[src/rtl/serial_addsub_pkg.sv]
// Shared types and constants for the serial adder/subtractor.
//   state_t  : control FSM states (IDLE, RUN, DONE)
//   MODE_ADD : mode encoding for a + b + cin
//   MODE_SUB : mode encoding for a - b - cin (cin acts as borrow-in)
package serial_addsub_pkg;

    typedef enum logic [1:0] {
        IDLE = 2'd0,
        RUN  = 2'd1,
        DONE = 2'd2
    } state_t;

    localparam logic MODE_ADD = 1'b0;
    localparam logic MODE_SUB = 1'b1;

endpackage

[src/rtl/serial_addsub_digit.sv]
// Combinational DIGIT-bit ripple adder/subtractor slice.
//   a, b : operand digits
//   mode : MODE_ADD or MODE_SUB
//   ci   : carry-in (add) or borrow-in (sub) into bit 0
//   s    : sum / difference digit
//   co   : carry-out / borrow-out of the digit MSB
//   cm   : carry / borrow into the digit MSB (for signed overflow)
module addsub_digit
    import serial_addsub_pkg::*;
#(
    parameter int unsigned DIGIT = 4
) (
    input  logic [DIGIT-1:0] a,
    input  logic [DIGIT-1:0] b,
    input  logic             mode,
    input  logic             ci,
    output logic [DIGIT-1:0] s,
    output logic             co,
    output logic             cm
);

    // Ripple the carry/borrow through the digit one bit at a time.
    always_comb begin
        logic c;
        s  = '0;
        cm = ci;
        c  = ci;
        for (int i = 0; i < int'(DIGIT); i++) begin
            cm   = c;
            s[i] = a[i] ^ b[i] ^ c;
            if (mode == MODE_SUB) begin
                c = (~a[i] & c) | (~a[i] & b[i]) | (b[i] & c);
            end else begin
                c = (a[i] & b[i]) | (a[i] & c) | (b[i] & c);
            end
        end
        co = c;
    end

endmodule

[src/rtl/serial_addsub.sv]
// Multi-cycle adder/subtractor: processes a WIDTH-bit operand pair DIGIT
// bits per clock, low digit first, with the carry/borrow held in a chain
// register between cycles. Valid/ready handshake on both sides.
//   clk, rst            : clock, synchronous active-high reset
//   in_valid, in_ready  : operand handshake (a, b, mode, cin)
//   out_valid, out_ready: result handshake (result, cout, ovf, zero)
//   result              : sum or difference modulo 2^WIDTH
//   cout                : carry-out (add) / borrow-out (sub) of the MSB
//   ovf                 : two's-complement signed overflow
//   zero                : result == 0
module serial_addsub
    import serial_addsub_pkg::*;
#(
    parameter int unsigned WIDTH = 16,
    parameter int unsigned DIGIT = 4
) (
    input  logic             clk,
    input  logic             rst,
    input  logic             in_valid,
    output logic             in_ready,
    input  logic [WIDTH-1:0] a,
    input  logic [WIDTH-1:0] b,
    input  logic             mode,
    input  logic             cin,
    output logic             out_valid,
    input  logic             out_ready,
    output logic [WIDTH-1:0] result,
    output logic             cout,
    output logic             ovf,
    output logic             zero
);

    localparam int unsigned N  = WIDTH / DIGIT;
    localparam int unsigned CW = (N > 1) ? $clog2(N) : 1;
    localparam int unsigned IW = $clog2(WIDTH) + 1;

    state_t           state, state_nxt;
    logic [CW-1:0]    cnt, cnt_nxt;
    logic [WIDTH-1:0] a_q, a_nxt;
    logic [WIDTH-1:0] b_q, b_nxt;
    logic             mode_q, mode_nxt;
    logic             chain, chain_nxt;
    logic [WIDTH-1:0] result_nxt;
    logic             cout_nxt, ovf_nxt, zero_nxt;
    logic             in_ready_nxt, out_valid_nxt;

    logic [IW-1:0]    base;
    logic [DIGIT-1:0] a_dig, b_dig, s_dig;
    logic             co_dig, cm_dig;
    logic [WIDTH-1:0] dmask;
    logic [WIDTH-1:0] res_run;
    logic             last;

    // Select the active digit and merge the new digit into the result.
    always_comb begin
        base    = IW'(cnt) * IW'(DIGIT);
        a_dig   = DIGIT'(a_q >> base);
        b_dig   = DIGIT'(b_q >> base);
        dmask   = WIDTH'({DIGIT{1'b1}}) << base;
        res_run = (result & ~dmask) | (WIDTH'(s_dig) << base);
        last    = (cnt == CW'(N - 1));
    end

    addsub_digit #(
        .DIGIT(DIGIT)
    ) u_digit (
        .a   (a_dig),
        .b   (b_dig),
        .mode(mode_q),
        .ci  (chain),
        .s   (s_dig),
        .co  (co_dig),
        .cm  (cm_dig)
    );

    // Next-state and datapath register updates.
    always_comb begin
        state_nxt  = state;
        cnt_nxt    = cnt;
        a_nxt      = a_q;
        b_nxt      = b_q;
        mode_nxt   = mode_q;
        chain_nxt  = chain;
        result_nxt = result;
        cout_nxt   = cout;
        ovf_nxt    = ovf;
        zero_nxt   = zero;

        case (state)
            IDLE: begin
                if (in_valid && in_ready) begin
                    a_nxt     = a;
                    b_nxt     = b;
                    mode_nxt  = mode;
                    chain_nxt = cin;
                    cnt_nxt   = '0;
                    state_nxt = RUN;
                end
            end
            RUN: begin
                result_nxt = res_run;
                chain_nxt  = co_dig;
                cnt_nxt    = cnt + CW'(1);
                if (last) begin
                    // Carry into MSB xor carry out of MSB equals the
                    // sign-based overflow rule for both add and sub.
                    cout_nxt  = co_dig;
                    ovf_nxt   = co_dig ^ cm_dig;
                    zero_nxt  = (res_run == '0);
                    cnt_nxt   = '0;
                    state_nxt = DONE;
                end
            end
            DONE: begin
                if (out_ready) begin
                    state_nxt = IDLE;
                end
            end
            default: state_nxt = IDLE;
        endcase

        in_ready_nxt  = (state_nxt == IDLE);
        out_valid_nxt = (state_nxt == DONE);
    end

    // State and datapath registers.
    always_ff @(posedge clk) begin
        if (rst) begin
            state     <= IDLE;
            cnt       <= '0;
            a_q       <= '0;
            b_q       <= '0;
            mode_q    <= 1'b0;
            chain     <= 1'b0;
            result    <= '0;
            cout      <= 1'b0;
            ovf       <= 1'b0;
            zero      <= 1'b0;
            in_ready  <= 1'b0;
            out_valid <= 1'b0;
        end else begin
            state     <= state_nxt;
            cnt       <= cnt_nxt;
            a_q       <= a_nxt;
            b_q       <= b_nxt;
            mode_q    <= mode_nxt;
            chain     <= chain_nxt;
            result    <= result_nxt;
            cout      <= cout_nxt;
            ovf       <= ovf_nxt;
            zero      <= zero_nxt;
            in_ready  <= in_ready_nxt;
            out_valid <= out_valid_nxt;
        end
    end

endmodule
[config.mk]
export PLATFORM = ihp-sg13g2
export DESIGN_NAME = serial_addsub
export DESIGN_NICKNAME = d
export VERILOG_FILES = /design/src/rtl/serial_addsub_pkg.sv /design/src/rtl/serial_addsub_digit.sv /design/src/rtl/serial_addsub.sv
export SDC_FILE = /design/constraint.sdc
export NUM_CORES = 1
export LEC_CHECK = 0
export ABC_AREA = 1
export BUFFER_PORTS_ARGS = -buffer_cell sg13g2_buf_2
export CAP_MARGIN = 5
export CORE_MARGIN = 22
export CORE_UTILIZATION = 60
export CTS_CLUSTER_SIZE = 8
export DETAILED_ROUTE_END_ITERATION = 8
export PLACE_DENSITY = 0.86
export SETUP_SLACK_MARGIN = 0.4
export SYNTH_ARGS = -nofsm -noshare
export SYNTH_HDL_FRONTEND = slang
export SYNTH_SLANG_ARGS = --single-unit
export TNS_END_PERCENT = 5
[constraint.sdc]
create_clock -name clk -period 3 [get_ports clk]
set_input_delay 0.6 -clock clk [delete_from_list [all_inputs] [get_ports clk]]
set_output_delay 0.6 -clock clk [all_outputs]
set_load 0.02 [all_outputs]
# After elaboration in Yosys (flattened, before gate mapping)
# Index checks and enable logic that the tools add are counted.
dict set report classes {
  addsub 1
  mul 0
  n_div 0
  n_lt_le_gt_ge 0
  n_eq_ne 5
  shifts 4
  mux 13
  bitwise 52
  reduce_logical 8
}
# op count
set op_table {}
lappend op_table {{16-bit by 4-bit >> shifter with 4-bit output} 2}
lappend op_table {{1-bit AND} 20}
lappend op_table {{16-bit AND} 1}
lappend op_table {{16-bit zero test} 1}
lappend op_table {{16-bit NOT} 1}
lappend op_table {{1-bit OR} 16}
lappend op_table {{16-bit OR} 1}
lappend op_table {{4-bit by 4-bit left shift with 16-bit output} 1}
lappend op_table {{4-bit by 4-bit left shift with 16-bit output (first input constant)} 1}
lappend op_table {{2-bit 2-to-1 mux} 5}
lappend op_table {{1-bit bitwise XOR} 9}
lappend op_table {{2-bit == test (second input constant)} 3}
lappend op_table {{2-bit one-hot mux with 3 select lines} 1}
lappend op_table {{2-bit AND reduction} 3}
lappend op_table {{1-bit 2-to-1 mux} 5}
lappend op_table {{2-bit zero test} 2}
lappend op_table {{1-bit NOT} 4}
lappend op_table {{2-bit one-hot mux with 2 select lines} 1}
lappend op_table {{2-bit by 1-bit adder with 2-bit output (second input constant)} 1}
lappend op_table {{2-bit by 1-bit == test with 1-bit output (second input constant)} 1}
lappend op_table {{2-bit inequality test (second input constant)} 1}
lappend op_table {{1-bit one-hot mux with 2 select lines} 1}
lappend op_table {{2-bit nonzero test} 1}
lappend op_table {{1-bit logical AND} 1}
dict set report word_totals {
  ff_bits 59
  latchBits 0
  ramBits 0
  mem_bits_ro 0
  output_inout_bits 21
  memories 0
}

# Logic depth before layout (Yosys ltp)
# Gate-level depths: netlist of run 1.
dict set report logic_depth {
  depth_word 19
  ltp_mapped 25
  mapped_depth_nobuf 24
}

# Modules after synthesis
# From an unflattened synthesis of run 1, not the netlist that was laid out.
dict set report unflattened {
  cells_unflattened 386
  area_unflattened_um2 5653.0
}
# mod n_inst cells_per_inst area_each_um2 seq_area_each_um2
set modules_own_cells {}
lappend modules_own_cells {serial_addsub 1 352 5331.8 2841.4}
lappend modules_own_cells {addsub_digit 1 34 321.1 0.0}

# Least setup slack after synthesis of run 1
# OpenSTA, ideal clock, no wires.
dict set report synth_timing {
  path_kind {flip-flop to flip-flop}
  from {register cnt[0]}
  to {register zero}
  setup_time_ns 0.121
  t_arrival_ns 1.572
  setup_slack_ns 1.307
  path_stages_with_launch 24
  n_path_buf 1
  path_cell_list {dfrbpq_1 buf_16 nand2_2 nor2_2 nor2_1 nand2_1 nand2_1 nand2_1 nand2_2 nand2_1 nand2_2 nand2_2 nand3_1 nand2_1 nand2_1 nand2_2 nand2_1 nand2_1 nand2_1 nor2_2 nand2_1 nor2_2 nand2_2 a21oi_2}
}
dict set report synth_via {
  elab_chain_len 18
}
# element line
set synth_lines {}
lappend synth_lines {{start, declared} serial_addsub.sv:38} ;# logic [CW-1:0] cnt, cnt_nxt;
lappend synth_lines {{start signal, assigned} serial_addsub.sv:143} ;# cnt <= cnt_nxt;
lappend synth_lines {{16-bit by 4-bit >> shifter with 4-bit output} serial_addsub.sv:57} ;# a_dig = DIGIT'(a_q >> base);
lappend synth_lines {{1-bit NOT} serial_addsub_digit.sv:32} ;# c = (~a[i] & c) | (~a[i] & b[i]) | (b[i] & c);
lappend synth_lines {{1-bit AND} serial_addsub_digit.sv:32}
lappend synth_lines {{1-bit OR (2 in series)} serial_addsub_digit.sv:32}
lappend synth_lines {{1-bit 2-to-1 mux} serial_addsub_digit.sv:31} ;# if (mode == MODE_SUB) begin
lappend synth_lines {{1-bit AND, on equally long branches} {serial_addsub_digit.sv:34, serial_addsub_digit.sv:32}}
lappend synth_lines {{1-bit OR, on equally long branches (2 in series)} {serial_addsub_digit.sv:34, serial_addsub_digit.sv:32}}
lappend synth_lines {{1-bit 2-to-1 mux} serial_addsub_digit.sv:31}
lappend synth_lines {{1-bit AND, on equally long branches} {serial_addsub_digit.sv:34, serial_addsub_digit.sv:32}}
lappend synth_lines {{1-bit OR, on equally long branches (2 in series)} {serial_addsub_digit.sv:34, serial_addsub_digit.sv:32}}
lappend synth_lines {{1-bit 2-to-1 mux} serial_addsub_digit.sv:31}
lappend synth_lines {{1-bit bitwise XOR} serial_addsub_digit.sv:30} ;# s[i] = a[i] ^ b[i] ^ c;
lappend synth_lines {{4-bit by 4-bit left shift with 16-bit output} serial_addsub.sv:60} ;# res_run = (result & ~dmask) | (WIDTH'(s_dig) << base);
lappend synth_lines {{16-bit OR} serial_addsub.sv:60}
lappend synth_lines {{16-bit zero test} serial_addsub.sv:109} ;# zero_nxt = (res_run == '0);
lappend synth_lines {{end signal, assigned} serial_addsub.sv:151} ;# zero <= zero_nxt;
lappend synth_lines {{end, declared} serial_addsub.sv:30} ;# output logic zero
# Parallel ways exist; a longest one is shown, timed or not.
# A chain may end at the register's enable or synchronous reset.

# Final worst setup path of run 1
dict set report layout_timing {
  from {register cnt[1]}
  to {register zero}
}
# Same word-level chain as after synthesis.

==> run metrics, run 1 <==
commonest cells in the netlist dfrbpq_1 (58), o21ai_1 (58), inv_1 (54), a21oi_1 (53), nand2_1 (52); Synth top area share 0.4928; hpwl dp ~9.3 mm; Worst Hold End a_q[10]; Rows 25; RSZ-0062 raised after global routing false; Leak Pwr ~170 nW; ratio of cells with drive above 1 in the final layout 0.1941; average size of a mapped cell between 10 and 15 um^2; area delta synth->final 23.57%; max-fanout violation count 1; Synth cell types 26; die height 142.0 um; skew final 0.005550 ns; first-pass GRT wire length 18.36 mm; largest net degree at the start of global routing 17; pre-CTS WS about 0.76 ns; Synth area leader dfrbpq_1; CTS sink count 58; Slew @ Worst Pin 0.3772 ns; RR Endpoint zero; Cells after Synth 400; final period utilization 0.7632; Setup CP Type flip-flop to flip-flop; postcts setup bufs 0; CP max FO 8; synth top area cells dfrbpq_1 (49%), o21ai_1 (9.1%), a21oi_1 (8.3%); total grt overflow 0; Power Total just under 2 mW; WL per Instance ~21 um; Synth Cell Area roughly 5800 um^2; fmax 436.7 MHz; TritonCTS clock tree done; Iteration-0 DRC Markers ~180; CTS hold repair buffers 0; total negative slack 0 ns; insertion delay to the later sink of the worst-skew pair around 0.33 ns; #FFs+latches synth just under 60; Post-synth top flop dfrbpq_1; I/O Buffers 58; CP Launch Type flip-flop; vias per inst between 5 and 6; CORE AREA between 9000 and 10,000 um^2; CTS Buf Count 17; DRT Pass-1 Iters 4; CP endpoint kind flip-flop; I/O pins 59; Final Worst Setup Slack 0.7103 ns; CTS H-tree depth 4; worst-case clock buffer depth 2; failing checks max-fanout violations; GP Congestion 0.5170; Detail Route Antenna Nets 0; Post-Layout Cell Count roughly 550; hold path startpoint a_q[10]; GRT Overall Usage 0.08266; die width 142.0 um; Placed Cells 523; worst reg2reg setup slack roughly 0.71 ns; PD cells 277.2 nW/um^2; clock slew at reported path FFs 0.03 ns; R2R cell count 20; Hold Vio Cnt, Final 0; die area between 20,000 and 25,000 um^2; clk root buf buf_4; sequential area share after synthesis 0.4928; min Tclk post-route between 2 and 2.5 ns; # resized after CTS 0; initial core utilization 0.6231; FF-to-FF Start cnt[1]; n_taps 0; VDD IR max around 2.5 mV; antenna fix cells 0; Arrival @ worst endpoint 2.50 ns; wirelength, routed 11.51 mm; Critical Path RT 3.21 ns; worst hold path depth 2; Slew HR 0.8496; Max-Cap Viols 0; number of global-route vias before repair about 3,000; Final Max Slew Viols 0; post-layout util 0.7700; Setup violations, final 0; warnings from Yosys 1; initial antenna violation count 0; Layout Nets between 500 and 600; outcome finished, violations left; via count ~3,000; FILL cells 439; Remaining DRCs 0; HP Class flip-flop to flip-flop
-- through the flow --
stage | hold WS, ns | cell area, um^2
2_1_floorplan | 0.2656 | 6180
4_1_cts | 0.2898 | 7125
3_3_place_gp | 0.2790 | 6701
5_1_grt | 0.3075 | 7125
3_5_place_dp | 0.2805 | 6701
6_report | 0.2850 | 7125
-- kinds of logic after synthesis --
logic type,Yosys count,synth area share
AND/OR/NAND/NOR,138,0.2077
buffers and inverters,77,0.09220
flip-flops,58,0.4928
XOR/XNOR,4,0.01007
other,1,0.001259
AO/OA/AOI/OAI,122,0.1960
-- registers in the layout, indices dropped and copies added, names as in the netlist --
register	cells
a_q	16
b_q	16
chain	1
cnt	2
cout	1
in_ready	1
mode_q	1
out_valid	1
ovf	1
result	16
state	1
zero	1
-- routing by layer --
layer / track usage / share of wire / wire length, um
Metal5: 0 / 0.0091 / 105
Metal4: 0.002119 / 0.052 / 599
Metal3: 0.1176 / 0.39 / 4439
Metal2: 0.2248 / 0.55 / 6366
-- power breakdown --
group,internal (mW),total (mW),switching [mW]
logic,0.0756,0.211,0.135
registers,1.11,1.13,0.0210
clock network,0.407,0.631,0.224
-- critical path, stage by stage (launching register included) --
cell	delay [ns]
dfrbpq_1	0.26
nor2_1	0.27
buf_1	0.22
nand2_1	0.08
o21ai_1	0.08
o21ai_1	0.17
nand2_1	0.10
nand2_2	0.07
nand2_2	0.04
nand3_1	0.17
nand2_1	0.08
nand2_1	0.07
nand2_2	0.07
nand2_1	0.07
nand2_1	0.06
nand2_1	0.07
nor2_2	0.06
nand2_1	0.06
nor2_2	0.06
nand2_2	0.05
a21oi_2	0.05
-- how the worst max path moves through the flow --
stage / start / cells past startpoint / slack, ns / to
after floorplan: cnt[0] / 23 / 1.31 / zero
after global placement: cnt[1] / 20 / 0.87 / zero
after detailed placement: cnt[1] / 20 / 0.76 / zero
after CTS: cnt[1] / 20 / 0.74 / zero
after global routing: cnt[1] / 20 / 0.45 / zero
final: cnt[1] / 20 / 0.71 / zero
-- placed cells by master, fill, tap and decap left out --
cell	n
inv_1	60
o21ai_1	58
dfrbpq_1	58
tiehi	58
buf_2	58
a21oi_1	53
nand2_1	52
buf_1	28
nand3_1	22
nand2_2	20
nor2_1	19
buf_8	16
a22oi_1	10
and3_1	5
nor2_2	5
nor3_1	4
xnor2_1	4
nand2b_1	4
nor2b_1	3
inv_4	2
nand2b_2	2
and2_1	2
inv_2	1
a21oi_2	1
buf_4	1
-- final cells by class --
| class | count | area (um^2) | area share |
|---|---|---|---|
| tie cells | 58 | 420.9 | 0.05908 |
| repair buffers | 86 | 729.4 | 0.1024 |
| inverters | 57 | 323.0 | 0.04533 |
| clock inverters | 6 | 32.66 | 0.004584 |
| flip-flops and latches | 58 | 2841 | 0.3988 |
| clock buffers | 17 | 391.9 | 0.05500 |
| multi-input cells | 264 | 2386 | 0.3349 |
Power figures use the tool's default switching activity.
==> run 2: changes to the inputs <==
- CORE_UTILIZATION: 60 -> 51
- PLACE_DENSITY: 0.86 -> 0.78
- clock period: 3 -> 2 ns (I/O delays scaled with it)
==> run metrics, run 2 (synthesis results as in run 1) <==
outcome finished, violations left (unchanged); failing checks max-fanout violations (unchanged); GP Congestion 0.5160 (was 0.5170); CP Launch Type flip-flop (unchanged); via count 3,000 (was 2,971); GRT Overall Usage 0.07448 (was 0.08266); PD cells 403.6 nW/um^2 (was 277.2 nW/um^2); die area 22,600 um^2 (was 20,170 um^2); Remaining DRCs 0 (unchanged); HP Class input pin to flip-flop (was flip-flop to flip-flop); die height 150.3 um (was 142.0 um); Power Total 3.006 mW (was 1.975 mW); Slew @ Worst Pin 0.2251 ns (was 0.3772 ns); most frequent cells in the layout buf_2 (60), inv_1 (58), o21ai_1 (58), tiehi (58), dfrbpq_1 (56) (was inv_1 (60), o21ai_1 (58), dfrbpq_1 (58), tiehi (58), buf_2 (58)); total negative slack 0 ns (unchanged); vias per inst 5.291 (was 5.441); CTS Buf Count 17 (unchanged); Max-Cap Viols 0 (unchanged); fmax 514.2 MHz (was 436.7 MHz); WL per Instance 20.82 um (was 21.08 um); largest net degree at the start of global routing 17 (unchanged); insertion delay to the later sink of the worst-skew pair 0.34 ns (was 0.33 ns); I/O pins 59 (unchanged); Rows 27 (was 25); Setup violations, final 0 (unchanged); I/O Buffers 58 (unchanged); wirelength, routed 11.81 mm (was 11.51 mm); CP endpoint kind flip-flop (unchanged); Arrival @ worst endpoint 2.16 ns (was 2.50 ns); worst-case clock buffer depth 2 (unchanged); die width 150.3 um (was 142.0 um); pre-CTS WS -0.04345 ns (was 0.7622 ns); n_taps 0 (unchanged); CTS hold repair buffers 0 (unchanged); Final Instance Area 7448 um^2 (was 7125 um^2); CP max FO 6 (was 8); RSZ-0062 raised after global routing true (was false); antenna fix cells 0 (unchanged); DRT Pass-1 Iters 5 (was 4); first-pass GRT wire length 18.38 mm (was 18.36 mm); clock slew at reported path FFs 0.03 ns (about the same); hpwl dp 9.062 mm (was 9.297 mm); clk root buf buf_4 (unchanged); Layout Nets 601 (was 580); min Tclk post-route 1.945 ns (was 2.290 ns); CTS sink count 58 (unchanged); Iteration-0 DRC Markers 150 (was 184); Setup CP Type flip-flop to flip-flop (unchanged); VDD IR max 3.902 mV (was 2.500 mV); initial core utilization 0.5326 (was 0.6231); top flop regs a_q x16, b_q x16, result x16 (unchanged); final period utilization 0.9723 (was 0.7632); DP Area 6760 um^2 (was 6701 um^2); Leak Pwr 248.9 nW (was 170.7 nW); Critical Path RT 2.22 ns (was 3.21 ns); initial antenna violation count 0 (unchanged); Slew HR 0.9102 (was 0.8496); TritonCTS clock tree done (unchanged); max-fanout violation count 1 (unchanged); Final Worst Setup Slack 0.05540 ns (was 0.7103 ns); Detail Route Antenna Nets 0 (unchanged); most common cell after layout, fill and taps aside buf_2 (was inv_1); ratio of cells with drive above 1 in the final layout 0.2540 (was 0.1941); FILL cells 561 (was 439); CORE AREA 10,830 um^2 (was 9253 um^2); total grt overflow 0 (unchanged); Final Max Slew Viols 0 (unchanged); area delta synth->final 29.17% (was 23.57%); CTS H-tree depth 4 (unchanged); Hold Vio Cnt, Final 0 (unchanged); skew final 0.005287 ns (was 0.005550 ns); number of global-route vias before repair 2,967 (unchanged)
-- run 2: final timing paths --
path / slack (ns) / end / depth (start not counted) / start
setup / recovery: 0.06 / zero / 19 / cnt[0]
hold / removal: 0.24 / zero / 2 / rst
setup reg to reg: 0.06 / zero / 19 / cnt[0]
hold reg to reg: 0.29 / a_q[11] / 2 / a_q[11]
-- run 2: report_power, final --
part	internal [mW]	switching (mW)
combinational	0.133	0.216
sequential	1.67	0.0324
clock	0.611	0.345
-- run 2: worst max-delay path, cell delays in order, from the launching register on --
cell and delay (ns):
dfrbpq_2 0.24, buf_8 0.10, nor2_2 0.06, nand2_2 0.05, o21ai_1 0.08, o21ai_1 0.17
buf_2 0.13, nand3_1 0.14, nand3_1 0.14, buf_1 0.10, nand3_1 0.08, nand2_2 0.11
nand2_2 0.06, nand2_2 0.05, nand2_2 0.05, nor2_2 0.06, nand2_2 0.05, nor2_2 0.06
nand2_2 0.05, a21oi_2 0.05
-- run 2: per-stage QoR --
step	hold slack [ns]	util	cells
final	0.2388	0.6880	567
after global routing	0.2291	0.6880	567
after CTS	0.2333	0.6794	565
after detailed placement	0.2787	0.6244	530
after global placement	0.2773	0.6244	530
after floorplan	0.2656	-	457
-- run 2: routing by layer --
| metal | wire length, um | global-route usage | up-vias | part of all wire |
|---|---|---|---|---|
| Metal1 | - | - | 1632 | - |
| Metal2 | 6537 | 0.1988 | 1284 | 0.55 |
| Metal3 | 4821 | 0.1097 | 82 | 0.41 |
| Metal4 | 415 | 0.0006285 | 2 | 0.035 |
| Metal5 | 30 | 0 | - | 0.0025 |
-- run 2: area by class of cell --
type | instances | area (um^2) | share of cell area
Clock buffer | 17 | 391.9 | 0.05262
Multi-Input combinational cell | 264 | 2506 | 0.3364
Inverter | 57 | 326.6 | 0.04385
Clock inverter | 6 | 32.66 | 0.004385
Timing Repair Buffer | 107 | 925.3 | 0.1242
Sequential cell | 58 | 2845 | 0.3820
Tie cell | 58 | 420.9 | 0.05652
-- run 2: timing repair --
action	in CTS	in global routing
gates cloned	0	0
pin swaps	9	13
resized for setup	16	19
setup buffers	12	2
endpoints found under the setup margin	15	13
==> run 3: changes to the inputs <==
- CORE_MARGIN: 22 -> 20
==> run metrics, run 3 (synthesis results as in run 1) <==
most common cell after layout, fill and taps aside buf_1 (was buf_2); GRT Overall Usage 0.08055 (was 0.07448); number of global-route vias before repair 3,123 (was 2,967); CORE AREA 10,830 um^2 (unchanged); clock slew at reported path FFs 0.03 ns (about the same); fmax 520.7 MHz (was 514.2 MHz); WL per Instance 20.50 um (was 20.82 um); largest net degree at the start of global routing 17 (unchanged); die width 146.3 um (was 150.3 um); RSZ-0062 raised after global routing true (unchanged); final period utilization 0.9603 (was 0.9723); insertion delay to the later sink of the worst-skew pair 0.33 ns (was 0.34 ns); Remaining DRCs 0 (unchanged); slowest CP cell dfrbpq_2 (unchanged); worst-case clock buffer depth 2 (unchanged); CP Launch Type flip-flop (unchanged); vias per inst 5.275 (was 5.291); max-fanout violation count 1 (unchanged); DRT Pass-1 Iters 4 (was 5); first-pass GRT wire length 19.45 mm (was 18.38 mm); I/O pins 59 (unchanged); CTS H-tree depth 4 (unchanged); failing checks max-fanout violations (unchanged); CP endpoint kind flip-flop (unchanged); FILL cells 521 (was 561); most used cell, CP buf_1 (was nand2_2); Critical Path RT 2.20 ns (was 2.22 ns); Metal4 wire len 488 um (was 415 um); TritonCTS clock tree done (unchanged); Arrival @ worst endpoint 2.12 ns (was 2.16 ns); CP max FO 7 (was 6); Hold Vio Cnt, Final 0 (unchanged); antenna fix cells 0 (unchanged); Power Total 3.098 mW (was 3.006 mW); Final Instance Area 7753 um^2 (was 7448 um^2); initial core utilization 0.5326 (unchanged); most frequent cells in the layout buf_1 (73), buf_2 (69), o21ai_1 (58), tiehi (58) (was buf_2 (60), inv_1 (58), o21ai_1 (58), tiehi (58), dfrbpq_1 (56)); Reg area 2845 um^2 (unchanged); CP cell instances nor2_2, nand2_1, o21ai_1, o21ai_1, buf_2, buf_1, buf_1, nand3_1, nand3_1, buf_4, nand3_1, nand2_2, buf_1, buf_1, buf_1, buf_1, buf_1, buf_2, inv_2, a21oi_2 (was buf_8, nor2_2, nand2_2, o21ai_1, o21ai_1, buf_2, nand3_1, nand3_1, buf_1, nand3_1, nand2_2, nand2_2, nand2_2, nand2_2, nor2_2, nand2_2, nor2_2, nand2_2, a21oi_2); CTS sink count 58 (unchanged); CP peak stage delay 0.25 ns (was 0.24 ns); wire length on Metal2 7.102 mm (was 6.537 mm); GP Congestion 0.5105 (was 0.5160); min Tclk post-route 1.921 ns (was 1.945 ns); initial antenna violation count 0 (unchanged); die height 146.3 um (was 150.3 um); Setup CP Type flip-flop to flip-flop (unchanged); skew final 0.008237 ns (was 0.005287 ns); Leak Pwr 238.5 nW (was 248.9 nW); Iteration-0 DRC Markers 182 (was 150); Detail Route Antenna Nets 0 (unchanged); PD cells 399.6 nW/um^2 (was 403.6 nW/um^2); n_taps 0 (unchanged); Layout Nets 632 (was 601); clk root buf buf_4 (unchanged); Final Max Slew Viols 0 (unchanged); Slew HR 0.9006 (was 0.9102); HP Class input pin to flip-flop (unchanged); pre-CTS WS -0.001370 ns (was -0.04345 ns); DR WL Metal3 4.853 mm (was 4.821 mm); DP Area 6773 um^2 (was 6760 um^2); wirelength, routed 12.44 mm (was 11.81 mm); ratio of cells with drive above 1 in the final layout 0.2554 (was 0.2540); hpwl dp 9.209 mm (was 9.062 mm); top flop regs a_q x16, b_q x16, result x16 (unchanged); Slew @ Worst Pin 0.2493 ns (was 0.2251 ns); I/O Buffers 58 (unchanged); Final Worst Setup Slack 0.07932 ns (was 0.05540 ns); area delta synth->final 34.46% (was 29.17%); Setup violations, final 0 (unchanged); total grt overflow 0 (unchanged); via count 3,202 (was 3,000); outcome finished, violations left (unchanged); VDD IR max 5.974 mV (was 3.902 mV); CTS Buf Count 17 (unchanged); multi-input logic area 2495 um^2 (was 2506 um^2); Max-Cap Viols 0 (unchanged); die area 21,410 um^2 (was 22,600 um^2); Rows 27 (unchanged)
[run 3: cell count changes in the layout (fill, tap and decap cells not counted), moves of 2 or more]
cell,previous run,this run
buf_1,44,73
buf_2,60,69
buf_4,2,5
inv_1,58,56
inv_2,3,5
[run 3: routing by layer]
metal	share of wire	GRT usage
Metal3	0.39	0.1170
Metal2	0.57	0.2179
Metal4	0.039	0
Metal5	0	0
[run 3: timing repair]
action	CTS	global route
hold buffers	0	0
setup endpoints to repair	13	16
setup buffers	36	9
resized for setup	12	24
pin swaps	13	20
[run 3: final timing paths]
kind / slack (ns) / from / cells after the start / to
max reg2reg: 0.08 / cnt[0] / 20 / result[1]
max: 0.08 / cnt[0] / 20 / result[1]
min reg2reg: 0.29 / a_q[7] / 2 / a_q[7]
min: 0.25 / rst / 2 / zero
[run 3: where the power goes]
group / switching [mW] / internal [mW] / total, mW
sequential: 0.0344 / 1.67 / 1.70
clock: 0.356 / 0.661 / 1.02
combinational: 0.228 / 0.151 / 0.379
[run 3: final cells by class]
type	count	share of cell area
tie cells	58	0.05429
clock inverters	6	0.004212
repair buffers	138	0.1512
inverters	57	0.04259
multi-input cells	264	0.3218
flip-flops and latches	58	0.3670
clock buffers	26	0.05897
[run 3: worst max-delay path: cells and delay by family, from the launching register on]
family	cells	cell delay (ns)
AO/OA/AOI/OAI	3	0.30
buffers and inverters	11	0.82
AND/OR/NAND/NOR	6	0.42
flip-flops	1	0.25
[run 3: through the flow]
step	utilization	cells	hold WS [ns]	setup TNS [ns]
2_1_floorplan	-	457	0.2656	0
6_report	0.7161	607	0.2528	0
4_1_cts	0.7020	598	0.2398	0
3_5_place_dp	0.6256	530	0.2816	-0.001370
5_1_grt	0.7161	607	0.2368	-0.1259
3_3_place_gp	0.6256	530	0.2786	0
